### src/rtl/alu_pkg.sv
// Shared definitions for the ALU-op sequencer: ALUOp encodings, FSM state
// codes and small op-classification helpers.
package alu_pkg;

    localparam int unsigned OP_W = 4;
    localparam int unsigned ST_W = 3;

    // op_req / ALUOp encodings
    localparam logic [OP_W-1:0] OP_NOP    = 4'h0;
    localparam logic [OP_W-1:0] OP_ADD    = 4'h1;
    localparam logic [OP_W-1:0] OP_ADDU   = 4'h2;
    localparam logic [OP_W-1:0] OP_SUB    = 4'h3;
    localparam logic [OP_W-1:0] OP_SUBU   = 4'h4;
    localparam logic [OP_W-1:0] OP_AND    = 4'h5;
    localparam logic [OP_W-1:0] OP_OR     = 4'h6;
    localparam logic [OP_W-1:0] OP_SLT    = 4'h7;
    localparam logic [OP_W-1:0] OP_SHLOAD = 4'h8;
    localparam logic [OP_W-1:0] OP_SLL    = 4'h9;
    localparam logic [OP_W-1:0] OP_SRL    = 4'hA;
    localparam logic [OP_W-1:0] OP_SRA    = 4'hB;
    localparam logic [OP_W-1:0] OP_BEQ    = 4'hC;
    localparam logic [OP_W-1:0] OP_BNE    = 4'hD;
    localparam logic [OP_W-1:0] OP_PASSA  = 4'hE;

    // Sequencer states
    localparam logic [ST_W-1:0] S_IDLE    = 3'd0;
    localparam logic [ST_W-1:0] S_ISSUE   = 3'd1;
    localparam logic [ST_W-1:0] S_SH_LOAD = 3'd2;
    localparam logic [ST_W-1:0] S_SH_RUN  = 3'd3;
    localparam logic [ST_W-1:0] S_CAPTURE = 3'd4;
    localparam logic [ST_W-1:0] S_FINISH  = 3'd5;

    // Ops that go through the clocked shifter sequence
    function automatic logic is_shift(input logic [OP_W-1:0] op);
        return (op == OP_SLL) || (op == OP_SRL) || (op == OP_SRA);
    endfunction

    // Ops whose signed overflow may raise an exception
    function automatic logic is_trapping(input logic [OP_W-1:0] op);
        return (op == OP_ADD) || (op == OP_SUB);
    endfunction

    // SHLOAD is internal-only and 4'hF is unassigned; both behave as NOP
    function automatic logic is_known(input logic [OP_W-1:0] op);
        return (op != OP_SHLOAD) && (op != 4'hF);
    endfunction

endpackage

### src/rtl/alu_seq_fsm.sv
// Sequencer control: state register, shift-cycle counter and latched op.
// Ports: clk, rst_n (async active-low), start_i/op_req_i (request),
//        state_o/state_next_o (current/next state), op_o/op_next_o
//        (current/next latched op code).
module alu_seq_fsm
    import alu_pkg::*;
#(
    parameter int unsigned SHIFT_CYCLES = 2
) (
    input  logic            clk,
    input  logic            rst_n,
    input  logic            start_i,
    input  logic [OP_W-1:0] op_req_i,
    output logic [ST_W-1:0] state_o,
    output logic [ST_W-1:0] state_next_o,
    output logic [OP_W-1:0] op_o,
    output logic [OP_W-1:0] op_next_o
);

    localparam int unsigned CW = $clog2(SHIFT_CYCLES) + 1;

    logic [ST_W-1:0] state_q, state_d;
    logic [CW-1:0]   cnt_q, cnt_d;
    logic [OP_W-1:0] op_q, op_d;

    // State, counter and op registers
    always_ff @(posedge clk or negedge rst_n) begin
        if (!rst_n) begin
            state_q <= S_IDLE;
            cnt_q   <= '0;
            op_q    <= OP_NOP;
        end else begin
            state_q <= state_d;
            cnt_q   <= cnt_d;
            op_q    <= op_d;
        end
    end

    // Next-state logic
    always_comb begin
        state_d = state_q;
        cnt_d   = cnt_q;
        op_d    = op_q;
        case (state_q)
            S_IDLE: begin
                if (start_i) begin
                    op_d    = is_known(op_req_i) ? op_req_i : OP_NOP;
                    state_d = is_shift(op_req_i) ? S_SH_LOAD : S_ISSUE;
                end
            end
            S_ISSUE:   state_d = S_CAPTURE;
            S_SH_LOAD: begin
                state_d = S_SH_RUN;
                cnt_d   = CW'(SHIFT_CYCLES - 1);
            end
            // Shift code is held for SHIFT_CYCLES cycles in total
            S_SH_RUN: begin
                if (cnt_q == '0) state_d = S_CAPTURE;
                else             cnt_d   = cnt_q - CW'(1);
            end
            S_CAPTURE: state_d = S_FINISH;
            S_FINISH:  state_d = S_IDLE;
            default:   state_d = S_IDLE;
        endcase
    end

    assign state_o      = state_q;
    assign state_next_o = state_d;
    assign op_o         = op_q;
    assign op_next_o    = op_d;

endmodule

### src/rtl/alu_op_sequencer.sv
// Drives ALUOp to the multicycle ALU unit, captures its result and flags,
// and returns a registered result with a done pulse.
// Ports: clk, reset (async active-low), start/op_req (request),
//        ALUOp (to ALU), ALUOut_in/OVERFLOW_in/ZERO_in/Update_UC_in (from ALU),
//        busy, done, result, zero_q, branch_taken, ovf_exc (to control FSM).
module alu_op_sequencer
    import alu_pkg::*;
#(
    parameter int unsigned SHIFT_CYCLES = 2,
    parameter bit          TRAP_ON_OVF  = 1'b1
) (
    input  logic        clk,
    input  logic        reset,
    input  logic        start,
    input  logic [3:0]  op_req,
    output logic [3:0]  ALUOp,
    input  logic [31:0] ALUOut_in,
    input  logic        OVERFLOW_in,
    input  logic        ZERO_in,
    input  logic        Update_UC_in,
    output logic        busy,
    output logic        done,
    output logic [31:0] result,
    output logic        zero_q,
    output logic        branch_taken,
    output logic        ovf_exc
);

    logic [ST_W-1:0] state_q, state_d;
    logic [OP_W-1:0] op_q, op_d;

    logic [OP_W-1:0] aluop_q, aluop_d;
    logic            busy_q, busy_d;
    logic            done_q, done_d;
    logic            ovf_exc_q, ovf_exc_d;
    logic            ovf_arm_q, ovf_arm_d;
    logic [31:0]     result_q, result_d;
    logic            zero_flag_q, zero_flag_d;
    logic            branch_q, branch_d;
    logic            trap_c;

    alu_seq_fsm #(
        .SHIFT_CYCLES (SHIFT_CYCLES)
    ) u_fsm (
        .clk          (clk),
        .rst_n        (reset),
        .start_i      (start),
        .op_req_i     (op_req),
        .state_o      (state_q),
        .state_next_o (state_d),
        .op_o         (op_q),
        .op_next_o    (op_d)
    );

    assign trap_c = TRAP_ON_OVF && is_trapping(op_q) && OVERFLOW_in;

    // Output flops are loaded from the next state so they line up with it
    always_comb begin
        aluop_d     = OP_NOP;
        busy_d      = (state_d != S_IDLE);
        done_d      = (state_q == S_FINISH);
        ovf_exc_d   = done_d & ovf_arm_q;
        ovf_arm_d   = ovf_arm_q;
        result_d    = result_q;
        zero_flag_d = zero_flag_q;
        branch_d    = branch_q;

        case (state_d)
            S_ISSUE, S_SH_RUN, S_CAPTURE: aluop_d = op_d;
            S_SH_LOAD:                    aluop_d = OP_SHLOAD;
            default:                      aluop_d = OP_NOP;
        endcase

        // Sample the ALU; a trapped overflow keeps the previous result
        if (state_q == S_CAPTURE) begin
            ovf_arm_d = trap_c;
            if (op_q == OP_NOP) begin
                zero_flag_d = 1'b0;
                branch_d    = 1'b0;
            end else begin
                zero_flag_d = ZERO_in;
                branch_d    = Update_UC_in;
                if (!trap_c) result_d = ALUOut_in;
            end
        end
    end

    always_ff @(posedge clk or negedge reset) begin
        if (!reset) begin
            aluop_q     <= OP_NOP;
            busy_q      <= 1'b0;
            done_q      <= 1'b0;
            ovf_exc_q   <= 1'b0;
            ovf_arm_q   <= 1'b0;
            result_q    <= 32'h0;
            zero_flag_q <= 1'b0;
            branch_q    <= 1'b0;
        end else begin
            aluop_q     <= aluop_d;
            busy_q      <= busy_d;
            done_q      <= done_d;
            ovf_exc_q   <= ovf_exc_d;
            ovf_arm_q   <= ovf_arm_d;
            result_q    <= result_d;
            zero_flag_q <= zero_flag_d;
            branch_q    <= branch_d;
        end
    end

    assign ALUOp        = aluop_q;
    assign busy         = busy_q;
    assign done         = done_q;
    assign ovf_exc      = ovf_exc_q;
    assign result       = result_q;
    assign zero_q       = zero_flag_q;
    assign branch_taken = branch_q;

endmodule

### config.mk
export PLATFORM = ihp-sg13g2
export DESIGN_NAME = alu_op_sequencer
export DESIGN_NICKNAME = d
export VERILOG_FILES = /design/src/rtl/alu_pkg.sv /design/src/rtl/alu_seq_fsm.sv /design/src/rtl/alu_op_sequencer.sv
export SDC_FILE = /design/constraint.sdc
export NUM_CORES = 1
export LEC_CHECK = 0
export BUFFER_PORTS_ARGS = -buffer_cell sg13g2_buf_2
export CORE_MARGIN = 22
export CORE_UTILIZATION = 54
export DETAILED_ROUTE_END_ITERATION = 10
export PLACE_DENSITY = 0.87
export SKIP_CTS_REPAIR_TIMING = 1
export SKIP_LAST_GASP = 1
export SYNTH_ARGS = -nofsm -noshare
export SYNTH_HDL_FRONTEND = slang
export SYNTH_SLANG_ARGS = --single-unit
### constraint.sdc
create_clock -name clk -period 2.3 [get_ports clk]
set_input_delay 0.46 -clock clk [delete_from_list [all_inputs] [get_ports clk]]
set_output_delay 0.46 -clock clk [all_outputs]
set_load 0.01 [all_outputs]
### ihp-sg13g2_excerpts/config.mk
# Excerpt of ihp-sg13g2/config.mk
# A value set with ?= is a default, which the design's own settings replace.
export DONT_USE_CELLS += \
sg13g2_lgcp_1 \
sg13g2_sighold \
sg13g2_slgcp_1 \
sg13g2_dfrbp_2
export IO_PLACER_V ?= Metal2
export IO_PLACER_H ?= Metal3
export MIN_ROUTING_LAYER    ?= Metal2
export MAX_ROUTING_LAYER    ?= Metal5
### ihp-sg13g2_excerpts/tech.lef
# Excerpt of ihp-sg13g2/lef/sg13g2_tech.lef
LAYER Metal1
  TYPE ROUTING ;
  DIRECTION HORIZONTAL ;
  PITCH 0.42 ;
  WIDTH 0.16 ;
END Metal1
LAYER Metal2
  TYPE ROUTING ;
  DIRECTION VERTICAL ;
  PITCH 0.48 ;
  WIDTH 0.20 ;
END Metal2
LAYER Metal3
  TYPE ROUTING ;
  DIRECTION HORIZONTAL ;
  PITCH 0.42 ;
  WIDTH 0.20 ;
END Metal3
LAYER Metal4
  TYPE ROUTING ;
  DIRECTION VERTICAL ;
  PITCH 0.48 ;
  WIDTH 0.20 ;
END Metal4
LAYER Metal5
  TYPE ROUTING ;
  DIRECTION HORIZONTAL ;
  PITCH 0.42 ;
  WIDTH 0.20 ;
END Metal5
# Excerpt of ihp-sg13g2/lef/sg13g2_stdcell.lef
SITE CoreSite
  CLASS CORE ;
  SIZE 0.48 BY 3.78 ;
END CoreSite
### ihp-sg13g2_excerpts/setRC.tcl
# Excerpt of ihp-sg13g2/setRC.tcl
# Resistance in kohm and capacitance in pF, per um of wire. Final timing uses extracted values instead.
set_layer_rc -layer Metal2 -resistance 2.53519E-03 -capacitance 1.69121E-04
set_layer_rc -layer Metal3 -resistance 1.54329E-03 -capacitance 1.82832E-04
set_layer_rc -layer Metal4 -resistance 6.31424E-04 -capacitance 1.66454E-04
set_layer_rc -layer Metal5 -resistance 6.84051E-04 -capacitance 8.57431E-05
set_wire_rc -signal -resistance 2.07259E-03 -capacitance 1.73072E-04
set_wire_rc -clock -resistance 2.48603E-03 -capacitance 1.44812E-04
### ihp-sg13g2_excerpts/cells.lib
/* Parts of the Liberty data used for synthesis and timing (excerpt, values as in the source).
   Cells: for some kinds of gate, the type with the most instances after synthesis (run 1). Some
   cells of the worst setup path after synthesis (run 1) are included. Some of that path's arcs have
   their delay table, with only the index points near the path's slews and loads. Where several
   tables fit an arc's edges, the slowest sets its delay; tables that set no delay on this path are
   left out. Everything else is left out. */
/* ihp-sg13g2/lib/sg13g2_stdcell_typ_1p20V_25C.lib */
library (sg13g2_stdcell_typ_1p20V_25C) {
  delay_model : table_lookup;
  capacitive_load_unit (1,pf);
  leakage_power_unit : "1pW";
  time_unit : "1ns";
  voltage_unit : "1V";
  nom_temperature : 25;
  nom_voltage : 1.2;
  operating_conditions (sg13g2_stdcell_typ_1p20V_25C) {
    process : 1;
    temperature : 25;
    voltage : 1.2;
  }
  lu_table_template (TIMING_DELAY_7x7ds1) {
    variable_1 : input_net_transition;
    variable_2 : total_output_net_capacitance;
  }
  cell (sg13g2_a21oi_2) {
    area : 14.5152;
    pin (Y) {
      direction : "output";
      function : "!((A1*A2)+B1)";
      timing () {
        related_pin : "A2";
        timing_sense : negative_unate;
        timing_type : combinational;
        cell_rise (TIMING_DELAY_7x7ds1) {
          index_1 ("0.0186, 0.0966, 0.174");
          index_2 ("0.001, 0.0468");
          values ( \
            "0.0509954, 0.185723", \
            "0.0785486, 0.218856", \
            "0.0945351, 0.246691" \
          );
        }
      }
    }
    pin (A1) {
      direction : "input";
      capacitance : 0.00581304;
    }
    pin (A2) {
      direction : "input";
      capacitance : 0.00608028;
    }
    pin (B1) {
      direction : "input";
      capacitance : 0.00564011;
    }
  }
  cell (sg13g2_buf_8) {
    area : 23.5872;
    pin (X) {
      direction : "output";
      function : "A";
      timing () {
        related_pin : "A";
        timing_sense : positive_unate;
        timing_type : combinational;
        cell_rise (TIMING_DELAY_7x7ds1) {
          index_1 ("0.0966, 0.174, 0.3294");
          index_2 ("0.001, 0.1872, 0.312");
          values ( \
            "0.0936785, 0.167695, 0.211413", \
            "0.118276, 0.194256, 0.23788", \
            "0.153844, 0.234287, 0.277558" \
          );
        }
      }
    }
    pin (A) {
      direction : "input";
      capacitance : 0.00856578;
    }
  }
  cell (sg13g2_dfrbpq_1) {
    area : 48.9888;
    cell_leakage_power : 510.516;
    pin (Q) {
      direction : "output";
      function : "IQ";
    }
    pin (CLK) {
      direction : "input";
      capacitance : 0.00276968;
    }
    pin (D) {
      direction : "input";
      capacitance : 0.00141962;
    }
    pin (RESET_B) {
      direction : "input";
      capacitance : 0.00508666;
    }
    ff (IQ,IQN) {
      clear : "RESET_B'";
      clocked_on : "CLK";
      next_state : "D";
    }
  }
  cell (sg13g2_inv_1) {
    area : 5.4432;
    cell_leakage_power : 63.0032;
    pin (Y) {
      direction : "output";
      function : "!(A)";
    }
    pin (A) {
      direction : "input";
      capacitance : 0.00286745;
    }
  }
  cell (sg13g2_mux2_1) {
    area : 18.144;
    cell_leakage_power : 246.339;
    pin (X) {
      direction : "output";
      function : "(!S*A0)+(S*A1)";
      timing () {
        related_pin : "S";
        timing_sense : negative_unate;
        timing_type : combinational;
        when : "(A0 * !A1)";
        cell_fall (TIMING_DELAY_7x7ds1) {
          index_1 ("0.0186, 0.0966");
          index_2 ("0.001, 0.0234, 0.039");
          values ( \
            "0.138607, 0.204684, 0.240811", \
            "0.171992, 0.237997, 0.274246" \
          );
        }
      }
    }
    pin (A0) {
      direction : "input";
      capacitance : 0.00278055;
    }
    pin (A1) {
      direction : "input";
      capacitance : 0.00288461;
    }
    pin (S) {
      direction : "input";
      capacitance : 0.00505031;
    }
  }
  cell (sg13g2_nand2_1) {
    area : 7.2576;
    cell_leakage_power : 81.2456;
    pin (Y) {
      direction : "output";
      function : "!(A*B)";
      timing () {
        related_pin : "B";
        timing_sense : negative_unate;
        timing_type : combinational;
        cell_rise (TIMING_DELAY_7x7ds1) {
          index_1 ("0.0186, 0.0966, 0.174");
          index_2 ("0.001, 0.0234, 0.039");
          values ( \
            "0.0264791, 0.090237, 0.133536", \
            "0.0522366, 0.133473, 0.178013", \
            "0.0659379, 0.1681, 0.217453" \
          );
        }
      }
    }
    pin (A) {
      direction : "input";
      capacitance : 0.00288593;
    }
    pin (B) {
      direction : "input";
      capacitance : 0.00297812;
    }
  }
  cell (sg13g2_o21ai_1) {
    area : 9.072;
    cell_leakage_power : 126.64;
    pin (Y) {
      direction : "output";
      function : "!((A1+A2)*B1)";
      timing () {
        related_pin : "B1";
        timing_sense : negative_unate;
        timing_type : combinational;
        when : "(!A1 * A2)";
        cell_fall (TIMING_DELAY_7x7ds1) {
          index_1 ("0.0186, 0.0966");
          index_2 ("0.001, 0.0234");
          values ( \
            "0.0305325, 0.125421", \
            "0.0513187, 0.164905" \
          );
        }
      }
    }
    pin (A1) {
      direction : "input";
      capacitance : 0.00337155;
    }
    pin (A2) {
      direction : "input";
      capacitance : 0.0033406;
    }
    pin (B1) {
      direction : "input";
      capacitance : 0.00320963;
    }
  }
}
## Word-level counts from Yosys, hierarchy flattened

Cells that the tools add are included.

- Add/subtract/negate cells: 1
- Eq/ne operators: 17
- Multiplexer cells: 12
- Bitwise logic cells: 3
- Reductions and logical operators: 13

Operators with widths:

| operator | count |
|---|---|
| case mux 3 bit (5 select lines) | 1 |
| == test 3 x 2 -> 1 bit, second input constant | 4 |
| == test 4 bit, second input constant | 3 |
| 2-to-1 mux 4 bit | 3 |
| == test 3 bit, second input constant | 3 |
| inequality test 4 bit, second input constant | 2 |
| case mux 4 bit (2 select lines) | 1 |
| == test 3 x 1 -> 1 bit, second input constant | 2 |
| 2-to-1 mux 3 bit | 2 |
| == test 4 x 1 -> 1 bit, second input constant | 1 |
| == test 4 x 2 -> 1 bit, second input constant | 1 |
| logical NOT 4 bit | 1 |
| 2-to-1 mux 2 bit | 2 |
| case mux 2 bit (2 select lines) | 1 |
| logical NOT 3 bit | 1 |
| logical OR 1 bit | 3 |
| AND reduction 3 bit | 1 |
| nonzero test 3 bit | 1 |
| OR reduction 3 bit | 1 |
| logical AND 1 bit | 2 |
| logical NOT 2 bit | 1 |
| 2-to-1 mux 1 bit | 2 |
| inequality test 2 bit, second input constant | 1 |
| inverter 1 bit | 2 |
| other kinds (4) | 4 |

- Register bits: 51
- Bits of input ports: 42
- Output and inout port bits: 41
- Word-level logic and storage cells: 57

## Logic depth before layout (Yosys ltp)

Gate-level depths: netlist (run 1).

- Word-level depth: 9
- Depth in mapped cells: 6
- Gate-level depth less buffers: 4

## Cells and area by module

From an unflattened synthesis (run 1), not the netlist that was laid out.

- Cell total of the unflattened synthesis: 150
- Area total of the unflattened synthesis: 3871.9 um^2

By module, submodules not included:

| module | times used | cells each | area each (um^2) | seq. area each (um^2) |
|---|---|---|---|---|
| alu_op_sequencer | 1 | 106 | 3060.9 | 2057.5 |
| alu_seq_fsm | 1 | 44 | 811.0 | 440.9 |

## Worst setup path before layout (run 1)

Ideal clock, no wire load.

- Kind: input to register
- Start point: input port OVERFLOW_in
- End point: register result_q[0] (netlist: result[0])
- Library setup time: 122 ps
- Arrival time: 1015 ps
- Required time: 2178 ps
- Slack: 1164 ps
- Stages: 5
- Buffers on the path: 1
- Path through: nand2_1 -> o21ai_1 -> a21oi_2 -> buf_8 -> mux2_1

- Word-level cells in the longest chain between the ends: 3

Ends and longest elaborated chain:

| element | RTL line | text |
|---|---|---|
| from (decl) | alu_op_sequencer.sv:18 | `input logic OVERFLOW_in,` |
| logical AND 1 bit | alu_op_sequencer.sv:55 | `assign trap_c = TRAP_ON_OVF && is_trapping(op_q) && OVERFLOW_in;` |
| inverter 1 bit (no source line) | - |  |
| AND reduction 3 bit (no source line) | - |  |
| to (signal assigned) | alu_op_sequencer.sv:104 | `result_q <= result_d;` |
| to (decl) | alu_op_sequencer.sv:37 | `logic [31:0] result_q, result_d;` |

Every way passes these cells.
A chain may end at the register's enable or synchronous reset.

## Final worst setup path (run 1)

- Start point: register u_fsm.state_q[0] (netlist: u_fsm.state_o[0])
- End point: register result_q[31] (netlist: result[31])

- Word-level cells in the longest chain between the ends: 2

Ends and longest elaborated chain:

| element | RTL line | text |
|---|---|---|
| from (decl) | alu_seq_fsm.sv:22 | `logic [ST_W-1:0] state_q, state_d;` |
| from (signal assigned) | alu_seq_fsm.sv:33 | `state_q <= state_d;` |
| == test 3 bit | alu_op_sequencer.sv:75 | `if (state_q == S_CAPTURE) begin` |
| AND reduction 3 bit (no source line) | - |  |

Every way passes these cells.

## Use of the excerpt's cells after synthesis (run 1)

Instances and area:

| cell type | count | total area (um^2) |
|---|---|---|
| dfrbpq_1 | 51 | 2498.4 |
| mux2_1 | 32 | 580.6 |
| o21ai_1 | 13 | 117.9 |
| nand2_1 | 9 | 65.3 |
| inv_1 | 9 | 49.0 |
| buf_8 | 3 | 70.8 |
| a21oi_2 | 1 | 14.5 |
| other types (17) | 47 | 482.6 |
| total | 165 | 3879.1 |

## Slew, load and delay along the worst setup path after synthesis (run 1)

Ideal clock, no wire load.

- Kind: input to register
- Arrival at the input port: 0.4600 ns

Arcs:

| cell type | arc | transitions | input transition (ns) | load (pF) | arc delay (ns) | output arrival (ns) |
|---|---|---|---|---|---|---|
| nand2_1 | B -> Y | fall -> rise | 0.0000 | 0.0062 | 0.0342 | 0.4942 |
| o21ai_1 | B1 -> Y | rise -> fall | 0.0404 | 0.0060 | 0.0586 | 0.5529 |
| a21oi_2 | A2 -> Y | fall -> rise | 0.0576 | 0.0363 | 0.1708 | 0.7237 |
| buf_8 | A -> X | rise -> rise | 0.1783 | 0.0510 | 0.1397 | 0.8634 |
| mux2_1 | S -> X | rise -> fall | 0.0450 | 0.0014 | 0.1512 | 1.0146 |

- Arrival time: 1.0146 ns
- Required time: 2.1782 ns
- Slack: 1.1636 ns

==> results.md, run 1 <==
- The flow ran to the end, and the final reports show no timing, DRC or antenna violations.
- At the later pin of the worst-skew pair, clock insertion delay measures around 220 ps.
- The average vias per placed instance is around 5.6.
- STA puts the critical path data required time at about 2400 ps.
- Timing would allow up to about 680 MHz.
- After technology mapping, the gate count stands at ~170.
- The average size of a mapped cell is between 20 and 25 µm².
- Wires add up to about 7.4 mm.
- The total nets after synthesis is around 210.
- The post-synthesis to final-layout area growth is 22.5%.
- The worst setup path is launched from a flop.
- The DRC violation total after the first TritonRoute iteration is 104.
- Setup repair after global routing left no endpoint under its margin.
- The final worst hold slack is a little under 300 ps.
- The peak per-stage delay on the critical path is ~240 ps.
- The HPWL after detailed placement is 6.09 mm.
- Wire segments on Metal4 add up to around 84 µm in the final route.
- The routed design uses roughly 3.5 mm of Metal3 wire.
- The signal on the critical path passes through nor2_2, nand2_2, a21oi_2, buf_1, buf_1, mux2_1.
- The share of final-layout standard cells stronger than drive strength 1 is roughly a third.
- The count of buffers from port buffering is 82.
- By count the netlist is led by 51 x sg13g2_dfrbpq_1, 32 x sg13g2_mux2_1, 13 x sg13g2_o21ai_1, 9 x sg13g2_inv_1, 9 x sg13g2_nand2_1.
- CTS saw between 50 and 60 sinks.
- Counting distinct cell types in the post-synthesis netlist gives 24.
- The maximum fanout along the worst path is 8.
- The shortest clock period the worst path allows after layout is 1460 ps.
- Together, buffers and inverters on the worst path number 2.
- The die covers 16600 µm².
- For this run, design rule violations remaining after detail routing come to 0.
- The H-tree was split into 3 levels.
- Routability-driven placement finished with a final weighted congestion of between 0.5 and 0.6.
- For the pin with the worst max-slew slack, the measured transition is ~240 ps.
- The repair_antennas step left the layout with diodes totalling 0.
- The share of the yosys chip area belonging to registers is approximately 64%.
- The initial antenna violation count is 0.
- The area fraction of the dominant cell type after synthesis is 64.4%.
- The cell area power density is slightly below 700 nW/µm².
- The worst pin sits at a relative slew slack of between 90% and 100%.
- The leading cell type by number of instances after synthesis is sg13g2_dfrbpq_1.
- The synthesized netlist occupies a cell area of between 3000 and 4000 µm².
- In this run the horizontal extent of the chip is 129 µm.
- The clock transition at the register clock pins on the worst setup and hold paths after CTS is ~50 ps.
- The cell chosen for the clock root is sg13g2_buf_4.
- TritonCTS built the clock tree.
- In the synthesized netlist the dominant register cell turns out to be sg13g2_dfrbpq_1.
- After detailed routing, the wire length on Metal2 is 3.76 mm.
- The number of nets in the layout is between 300 and 400.
- During tapcell insertion the tool placed 0 well taps.
- The initial utilization of the core area, before any placement, comes to between 50% and 60%.
- The top cell type by total area after synthesis is sg13g2_dfrbpq_1.
- STA classifies the critical path endpoint as a flop.
- Setup violations remaining at the end of the flow were counted as 0.
- The detailed router placed between 1000 and 1500 vias in this run.
- The max-fanout violation count is 0.
- The placed instance area is 4590 µm².
- After layout, the worst path uses between 60% and 70% of the clock period.
- Once detail routing completed, the nets flagged for antenna violations numbered 0.
- Counting the buffers created by CTS gives 9.
- The average wire per standard cell is approximately 27 µm.
- Synthesis inferred 51 register bits.
- between 80 and 90 I/O pins were placed.
- For this design, the slowest cell found on the critical path is sg13g2_dfrbpq_1.
- For this run, the number of Yosys warnings is 1.
- The design area is 4750 µm².
- The clock tree buffer depth is 2.
- Max-cap violations in this run came to 0.
- The path type of the worst setup path is reg2reg.
- The number of iterations in the first detailed-routing pass is 4.
- The combined global-route utilization of all metal layers is 6.11%.
- The overall die height is around 130 µm.
- The number of global-route vias before repair is roughly 1600.
- The leakage power total is around 170 nW.
- Measured on the finished design, the core utilization comes to about two thirds.
- The critical path data arrival time is around 1600 ps.
- The global-route wire length before repair is 10.8 mm.
- The standard-cell row count is 22.
- The final-report max-slew violation count came to 0.
- Entering global routing, the biggest net connects 9 pins.
- In this design, the largest share of critical-path delay is due to buffers and inverters.
- The final worst clock skew is between 5 and 6 ps.
- The class of the tightest hold or removal check is reg2reg.
- Across the VDD grid, the largest voltage drop is roughly 4200 µV.
- In this design, the critical path's most frequently occurring cell is sg13g2_buf_1.
- In the post-synthesis netlist, the biggest area contributors are sg13g2_dfrbpq_1 64%, sg13g2_mux2_1 15%, sg13g2_o21ai_1 3.0%.
- The total count of hold-check failures in the final report is 0.
- The floorplan step defined a core boundary enclosing around 7000 µm².
- The total overflow reported by the global router is 0.
- The total power consumption of the routed design is 3.22 mW.
- The final total negative setup slack is 0 ps.
stage by stage:
| step | setup slack, ps | std cells |
|---|---|---|
| 2_1_floorplan | 1160 | 165 |
| 3_3_place_gp | 781 | 255 |
| 3_5_place_dp | 717 | 255 |
| 4_1_cts | 809 | 269 |
| 5_1_grt | 687 | 269 |
| 6_report | 836 | 269 |
cell usage in the layout (no fill, tap or decap):
| cell type | instances |
|---|---|
| sg13g2_a221oi_1 | 1 |
| sg13g2_nor2_2 | 1 |
| sg13g2_and2_1 | 4 |
| sg13g2_a21oi_2 | 1 |
| sg13g2_nand2_2 | 1 |
| sg13g2_nand2_1 | 9 |
| sg13g2_a22oi_1 | 2 |
| sg13g2_nand3_1 | 8 |
| sg13g2_buf_2 | 82 |
| sg13g2_a21o_1 | 4 |
| sg13g2_nor3_1 | 2 |
| sg13g2_buf_1 | 15 |
| sg13g2_nor4_1 | 1 |
| sg13g2_mux2_1 | 32 |
| sg13g2_buf_4 | 9 |
| sg13g2_dfrbpq_1 | 51 |
| sg13g2_inv_1 | 14 |
| sg13g2_nor2b_1 | 2 |
| sg13g2_o21ai_1 | 13 |
| sg13g2_nand4_1 | 2 |
| sg13g2_nand2b_1 | 2 |
| sg13g2_a21oi_1 | 6 |
| sg13g2_and3_1 | 1 |
| sg13g2_nor2_1 | 6 |
kinds of logic (layout without fill, tap and decap cells):
group	after synthesis	after routing	synth area share (%)
buffers and inverters	16	120	4.82
multiplexers	32	32	15.0
AND/OR/NAND/NOR	39	39	8.75
AO/OA/AOI/OAI	27	27	7.06
flip-flops	51	51	64.4
power by group:
| part | internal [mW] | switching (mW) |
|---|---|---|
| clock network | 0.151 | 0.181 |
| logic | 0.538 | 0.437 |
| registers | 1.77 | 0.145 |
layout make-up:
| type | count | area, µm² |
|---|---|---|
| clock buffers | 9 | 131 |
| clock inverters | 5 | 27.2 |
| fillers | 329 | 2270 |
| inverters | 9 | 49.0 |
| multi-input cells | 98 | 1190 |
| flip-flops and latches | 51 | 2500 |
| repair buffers | 97 | 853 |
registers in the layout, summed over array words and instances (netlist names):
signal	cells
zero_q	1
ovf_exc	1
done	1
u_fsm.cnt_q	2
busy	1
u_fsm.state_o	3
branch_taken	1
ALUOp	4
result	32
ovf_arm_q	1
u_fsm.op_o	4
routing by layer:
metal	global-route usage (%)	vias up	part of all wire (%)
Metal1	-	817	-
Metal2	14.8	658	51
Metal3	10.2	23	48
Metal4	0	0	1.1
Metal5	0	-	0
path summary, 6_finish.rpt:
kind                             startpoint  depth (start not counted)          to  slack, ps
min in group asynchronous             reset                          1    ALUOp[0]        450
setup / recovery           u_fsm.state_o[0]                          6  result[31]        840
setup reg to reg           u_fsm.state_o[0]                          6  result[31]        840
max in group asynchronous             reset                          4  result[20]       1220
hold / removal                       zero_q                          2      zero_q        290
hold reg to reg                      zero_q                          2      zero_q        290
worst reg2reg max path: cells and delay by family, from the launching register on:
family / cells / stage delay, ps
DFF: 1 / 240
muxes: 1 / 210
buffers and inverters: 2 / 420
and+or+nand+nor: 2 / 290
AOI/OAI and AO/OA: 1 / 200
(Power assumes the default switching activity.)
==> run 2: changes to the inputs <==
CORE_UTILIZATION = 50   (was 54)
PLACE_DENSITY = 0.81   (was 0.87)
clock period = 1.5 ns   (was 2.3 ns; I/O delays follow)
==> results.md, run 2 (synthesis gave the netlist of run 1 again) <==
- The flow ran to the end, and the final reports show no timing, DRC or antenna violations.
- The total count of hold-check failures in the final report is 0.
- For this floorplan the total number of well-tap instances is 0.
- The class of the tightest hold or removal check is in2reg.
- The overall die height is roughly 130 µm.
- The most common library cell in the layout ignoring fill and taps is sg13g2_buf_2.
- The max-fanout violation count is 0.
- The max-cap violation count is 0.
- Pin placement for this block handled between 80 and 90 I/O pins.
- The average wire per standard cell is ~28 µm.
- TritonCTS built the clock tree.
- The die footprint is approximately 17000 µm².
- After detailed routing, the number of vias per cell comes to approximately 5.4.
- The maximum fanout along the worst path is 8.
- The total clock sinks is slightly above 50.
- For this run, design rule violations remaining after detail routing come to 0.
- The leakage power total is between 200 and 250 nW.
- Setup repair after global routing left no endpoint under its margin.
- The tree is rooted in a sg13g2_buf_4.
- Row generation in the floorplan step produced 23 rows.
- After floorplanning, the core was sized to cover 7640 µm².
- The cell area power density is 1030 nW/µm².
- The peak per-stage delay on the critical path is approximately 250 ps.
- The maximum ir drop on the vdd rail is between 7000 and 8000 µV.
- The worst relative slew slack is a little over 90%.
- The path type of the worst setup path is reg2reg.
- The number of iterations in the first detailed-routing pass is 4.
- The critical path data arrival time is between 1000 and 1500 ps.
- CTS built an H-tree with a depth of 3.
- The final worst clock skew is ~3.9 ps.
- The worst path needs between 1000 and 1500 ps of the cycle, external delays included.
- Detailed placement ended at an HPWL of approximately 6.2 mm.
- The count of antenna-violating nets left after detailed routing is 0.
- At the end of routability-driven placement, the weighted congestion stood at a little over 0.6.
- The worst setup path is launched from a flop.
- The die boundary width is 132 µm.
- The pin count of the biggest net entering global routing is 9.
- The ratio of final minimum period to clock period is about 84%.
- The wire length on Metal4 is 76 µm.
- The number of global-route vias before repair came to between 1500 and 2000.
- Across every metal layer, demand over resource in global routing totals ~5.9%.
- The clock transition at the register clock pins on the worst setup and hold paths after CTS is roughly 50 ps.
- The clock reaches the later pin of the worst-skew pair after about 220 ps.
- The design draws 4.92 mW.
- The first routing iteration left 35 violations.
- The share of final-layout standard cells stronger than drive strength 1 is between 30 and 40%.
- The clock tree buffer depth is 2.
- Port buffering added a little over 80 buffers.
- The initial core utilization is roughly half.
- The number of diodes is 0.
- The net count of the finished layout is slightly above 300.
- The initial antenna violation count is 0.
- From synthesis to final layout, the design area changed by 23.1%.
- The number of clock buffers added by TritonCTS is 9.
- The final total negative setup slack is 0 ps.
- Wires add up to roughly 7.5 mm.
- The Metal3 routed wirelength is between 3 and 4 mm.
- The number of flip-flops in the largest register is 32.
- The global-route wire length before repair is 11.0 mm.
- The critical path endpoint category is a flop.
- In the layout the commonest cells are 82 x sg13g2_buf_2, 51 x sg13g2_dfrbpq_1, 32 x sg13g2_mux2_1.
- The slowest stage of the critical path belongs to the cell sg13g2_buf_1.
- The slew at the pin closest to its max-slew limit is ~220 ps.
- The final-layout fill cell count is approximately 380.
- Traced cell by cell, the critical path runs through nor2_2, nand2_2, a21oi_2, buf_1, mux2_1.
- Setup violations remaining at the end of the flow were counted as 0.
- The total overflow reported by the global router is 0.
- Derived from the worst setup path, the maximum achievable clock frequency is slightly below 800 MHz.
- The final-report max-slew violation count came to 0.
- The overall via count from detail_route is approximately 1500.
- For this block, wires on Metal2 add up to roughly 3.8 mm.
- The required time of the critical path is 1610 ps.
run 2: changes by cell type in the layout (fill, tap and decap cells not counted), sizes merged:
cell  before  now
buf      106  109
run 2: area by class of cell:
type / instances / area (µm²) / area share (%)
timing repair buffer: 100 / 875 / 18.3
clock buffer: 9 / 131 / 2.74
inverter: 9 / 49.0 / 1.03
clock inverter: 5 / 27.2 / 0.570
sequential: 51 / 2500 / 52.3
multi-input combinational: 98 / 1190 / 25.0
run 2: report_power, final:
part           internal (mW)  switching, mW
clock network          0.231          0.273
logic                  0.828          0.654
registers               2.71          0.217
run 2: final timing paths:
path,from,to,slack (ps),cells after the start
min,ZERO_in,zero_q,250,3
min reg2reg,zero_q,zero_q,290,2
max in group asynchronous,reset,result[19],850,3
min in group asynchronous,reset,done,410,2
max,u_fsm.state_o[0],result[22],240,5
max reg2reg,u_fsm.state_o[0],result[22],240,5
run 2: stage by stage:
step	util (%)	setup WS, ps	instance area [µm²]	std cells	hold WS (ps)
finish	62.5	236	4770	272	248
global route	62.5	118	4770	272	234
detailed placement	60.4	239	4620	258	279
CTS	62.5	218	4770	272	236
global placement	60.4	272	4620	258	279
floorplan	-	426	3880	165	254
run 2: worst max-delay path, delay by kind of cell (launching register included):
family,cells,cell delay [ps]
AOI/OAI and AO/OA,1,200
buffers and inverters,1,250
DFF,1,220
muxes,1,210
and+or+nand+nor,2,280
run 2: routing by layer:
metal,track usage [%],share of wire (%),vias to the layer above
Metal5,0,0,-
Metal4,0,1.0,0
Metal1,-,-,827
Metal2,14.0,51,625
Metal3,9.93,48,11
==> run 3: changes to the inputs <==
ABC_AREA = 1   (was not set)
clock period = 1.2 ns   (was 1.5 ns; I/O delays follow)
==> results.md, run 3 <==
- The flow ran to the end, and the final reports show no timing, DRC or antenna violations.
- Clock-pin slew was measured on the worst setup and hold paths at approximately 50 ps.
- The design draws roughly 6.3 mW.
- The path class of the tightest hold or removal check is in2reg.
- Sequential cells were found to cover between 60% and 70% of the synthesized design area.
- The overall via count from detail_route is 1789.
- The floorplan has 23 rows.
- The mapped netlist covers approximately 3900 µm².
- The tool flagged a number of max-cap violations equal to 0.
- Sorting the synthesized cells by area gives the leading types as sg13g2_dfrbpq_1 63%, sg13g2_nand2_1 17%, sg13g2_nand3_1 9.0%.
- Walking the worst path, the cells encountered are nor2_2, nand2_2, nor2_2, nand2_2, buf_1, nand2_1, nand2_1.
- The largest single stage delay on the critical path is 210 ps.
- In this design, the largest share of critical-path delay is due to simple AND/OR/NAND/NOR gates.
- The final total negative setup slack is 0 ps.
- Setup repair after global routing left no endpoint under its margin.
- The initial antenna violation count is 0.
- The slack of the critical path is 152 ps.
- The number of nets handed over by synthesis was 277.
- The maximum ir drop on the vdd rail is approximately 17000 µV.
- The library cells used most frequently in the layout, excluding fill and tap cells, are 90 x sg13g2_nand2_1, 88 x sg13g2_buf_2, 51 x sg13g2_dfrbpq_1.
- The DRC violations left is 0.
- The gate count of the mapped netlist is approximately 240.
- The critical path data arrival time is 1160 ps.
- The post-synthesis to final-layout area growth is 26.1%.
- The total clock sinks is 51.
- The worst flop-to-flop path endpoint is result[6].
- Entering global routing, the biggest net connects 9 pins.
- The count of cell types in the netlist is 15.
- The ratio of final minimum period to clock period is roughly 87%.
- The die covers approximately 18000 µm².
- The pre-antenna-repair detailed-routing pass consisted of 4 iterations.
- The cell chosen for the clock root is sg13g2_buf_4.
- The total count of hold-check failures in the final report is 0.
- For this run, the top clock speed supported by timing is between 900 and 1000 MHz.
- The first global-routing pass estimated approximately 13 mm of wire.
- The number of global-route vias before repair is roughly 1900.
- Measured along the y axis, the die boundary spans about 130 µm.
- For hold timing, the worst endpoint is result[24].
- After detailed routing, the average wire length per cell comes to about 24 µm.
- The flow inserted 0 tap cells.
- The top cell type by total area after synthesis is sg13g2_dfrbpq_1.
- The slowest library cell on the worst path is sg13g2_dfrbpq_1.
- The slew at the pin closest to its max-slew limit is between 200 and 250 ps.
- The number of warnings reported in the yosys synthesis log is 1.
- The average vias per placed instance is approximately 5.2.
- After synthesis, the most frequently instantiated cells are 90 x sg13g2_nand2_1, 51 x sg13g2_dfrbpq_1, 39 x sg13g2_nand3_1, 16 x sg13g2_inv_1, 8 x sg13g2_nor2_1.
- The count of antenna-violating nets left after detailed routing is 0.
- The required time of the critical path is between 1000 and 1500 ps.
- The worst hold path stage count is 3.
- The worst setup slack before clock tree synthesis is 129 ps.
- The source of the worst register-to-register timing path is u_fsm.state_o[0].
- In this run, synthesis produced a sequential element count of 51.
- The max-fanout violation count is 0.
- The clock passes through at most 2 buffers.
- The final worst clock skew is 3.51 ps.
- For the worst-skew pair, the clock arrives at the later sink with an insertion delay of 230 ps.
- The most common library cell in the layout ignoring fill and taps is sg13g2_nand2_1.
- The number of flip-flops in the largest register is 32.
- The count of buffers from port buffering is just over 80.
- The number of H-tree levels is 3.
- In this run the cell area measured after placement is between 4000 and 5000 µm².
- Of the cells placed in the final design, the portion with a size suffix greater than 1 is between 20 and 30%.
- The total wire length is around 8 mm.
- The area fraction of the dominant cell type after synthesis is 63.5%.
- The worst min-delay path startpoint is ALUOut_in[24].
- The CTS tree is built.
- Together, buffers and inverters on the worst path number 1.
- The placeable core area is approximately 7700 µm².
- The number of nets in the layout is approximately 380.
- The utilization after layout is 64.6%.
- TritonCTS created 9 clock buffers.
- Global routing used between 6 and 7% of the available tracks.
- The final setup violation count is 0.
- The worst setup path is launched from a flop.
- The maximum fanout along the worst path is 8.
- The clock period could shrink to ~1000 ps.
- 0 antenna diodes ended up in the layout.
- The final-report max-slew violation count came to 0.
- For this run the aggregate overflow at the end of global routing stands at 0.
- Once the floorplan was initialized, standard cells occupied between 50 and 60% of the core.
- The most used flip-flop cell after synthesis is sg13g2_dfrbpq_1.
- The last weighted congestion value of the routability-driven placer is 0.575.
- The die boundary width is approximately 130 µm.
- The average size of a mapped cell is about 17 µm².
- In this run the tightest slew margin relative to its limit is between 90% and 100%.
- The detailed router finished its first iteration with approximately 80 violations.
- The path type of the worst setup path is reg2reg.
- The critical path endpoint category is a flop.
- Dividing total power by cell area gives a power density of around 1300 nW/µm².
- Counting cells, the worst reg-to-reg path comes to 7.
- Summing all non-filler instances in the final layout gives an area of 4960 µm².
- After legalization and detailed placement, the total HPWL measured a little under 7 mm.
- The worst register-to-register path has a setup slack of around 150 ps.
- The leading cell type by number of instances after synthesis is sg13g2_nand2_1.
- For this design the static power due to leakage is between 150 and 200 nW.
- During I/O placement, the number of pins put on the boundary was 83.
run 3: cells by family (layout without fill, tap and decap cells):
group	after synthesis	after routing	share of synthesized area (%)
buf+inv	27	137	4.52
simple gates	149	149	30.2
flops	51	51	63.5
compound gates	8	8	1.84
run 3: through the flow:
stage,std cells,hold slack (ps)
final,345,177
after global routing,345,154
after CTS,345,167
after detailed placement,331,267
after global placement,331,264
after floorplan,235,249
run 3: power by group:
group	total, mW	internal (mW)	switching (mW)
Sequential	3.63	3.39	0.236
Clock	0.641	0.289	0.352
Combinational	2.04	0.882	1.16
run 3: worst max path at each step:
stage | startpoint | end | slack (ps) | cells after the start
floorplan | u_fsm.state_o[0] | result[0] | 340 | 7
global placement | OVERFLOW_in | result[28] | 160 | 8
detailed placement | OVERFLOW_in | result[11] | 130 | 8
CTS | u_fsm.state_o[0] | result[6] | 150 | 7
global route | u_fsm.state_o[0] | result[11] | 50 | 7
finish | u_fsm.state_o[0] | result[6] | 150 | 7
run 3: cell type report:
class | count | area, µm²
Fill cell | 407 | 2720
Timing Repair Buffer | 107 | 960
Multi-Input combinational cell | 157 | 1260
Clock buffer | 9 | 131
Sequential cell | 51 | 2500
Clock inverter | 5 | 27.2
Inverter | 16 | 87.1
run 3: worst reg2reg max path: cells and delay by family (launching register included):
kind,cells,stage delay [ps]
flip-flops,1,210
buffers and inverters,1,170
AND/OR/NAND/NOR,6,540
run 3: metal layers:
| layer | part of all wire, % | up-vias | wire (µm) | GRT usage, % |
|---|---|---|---|---|
| Metal1 | - | 1007 | - | - |
| Metal2 | 54 | 774 | 4430 | 16.6 |
| Metal3 | 46 | 8 | 3730 | 10.3 |
| Metal4 | 0.16 | 0 | 13 | 0 |
| Metal5 | 0 | - | 0 | 0 |
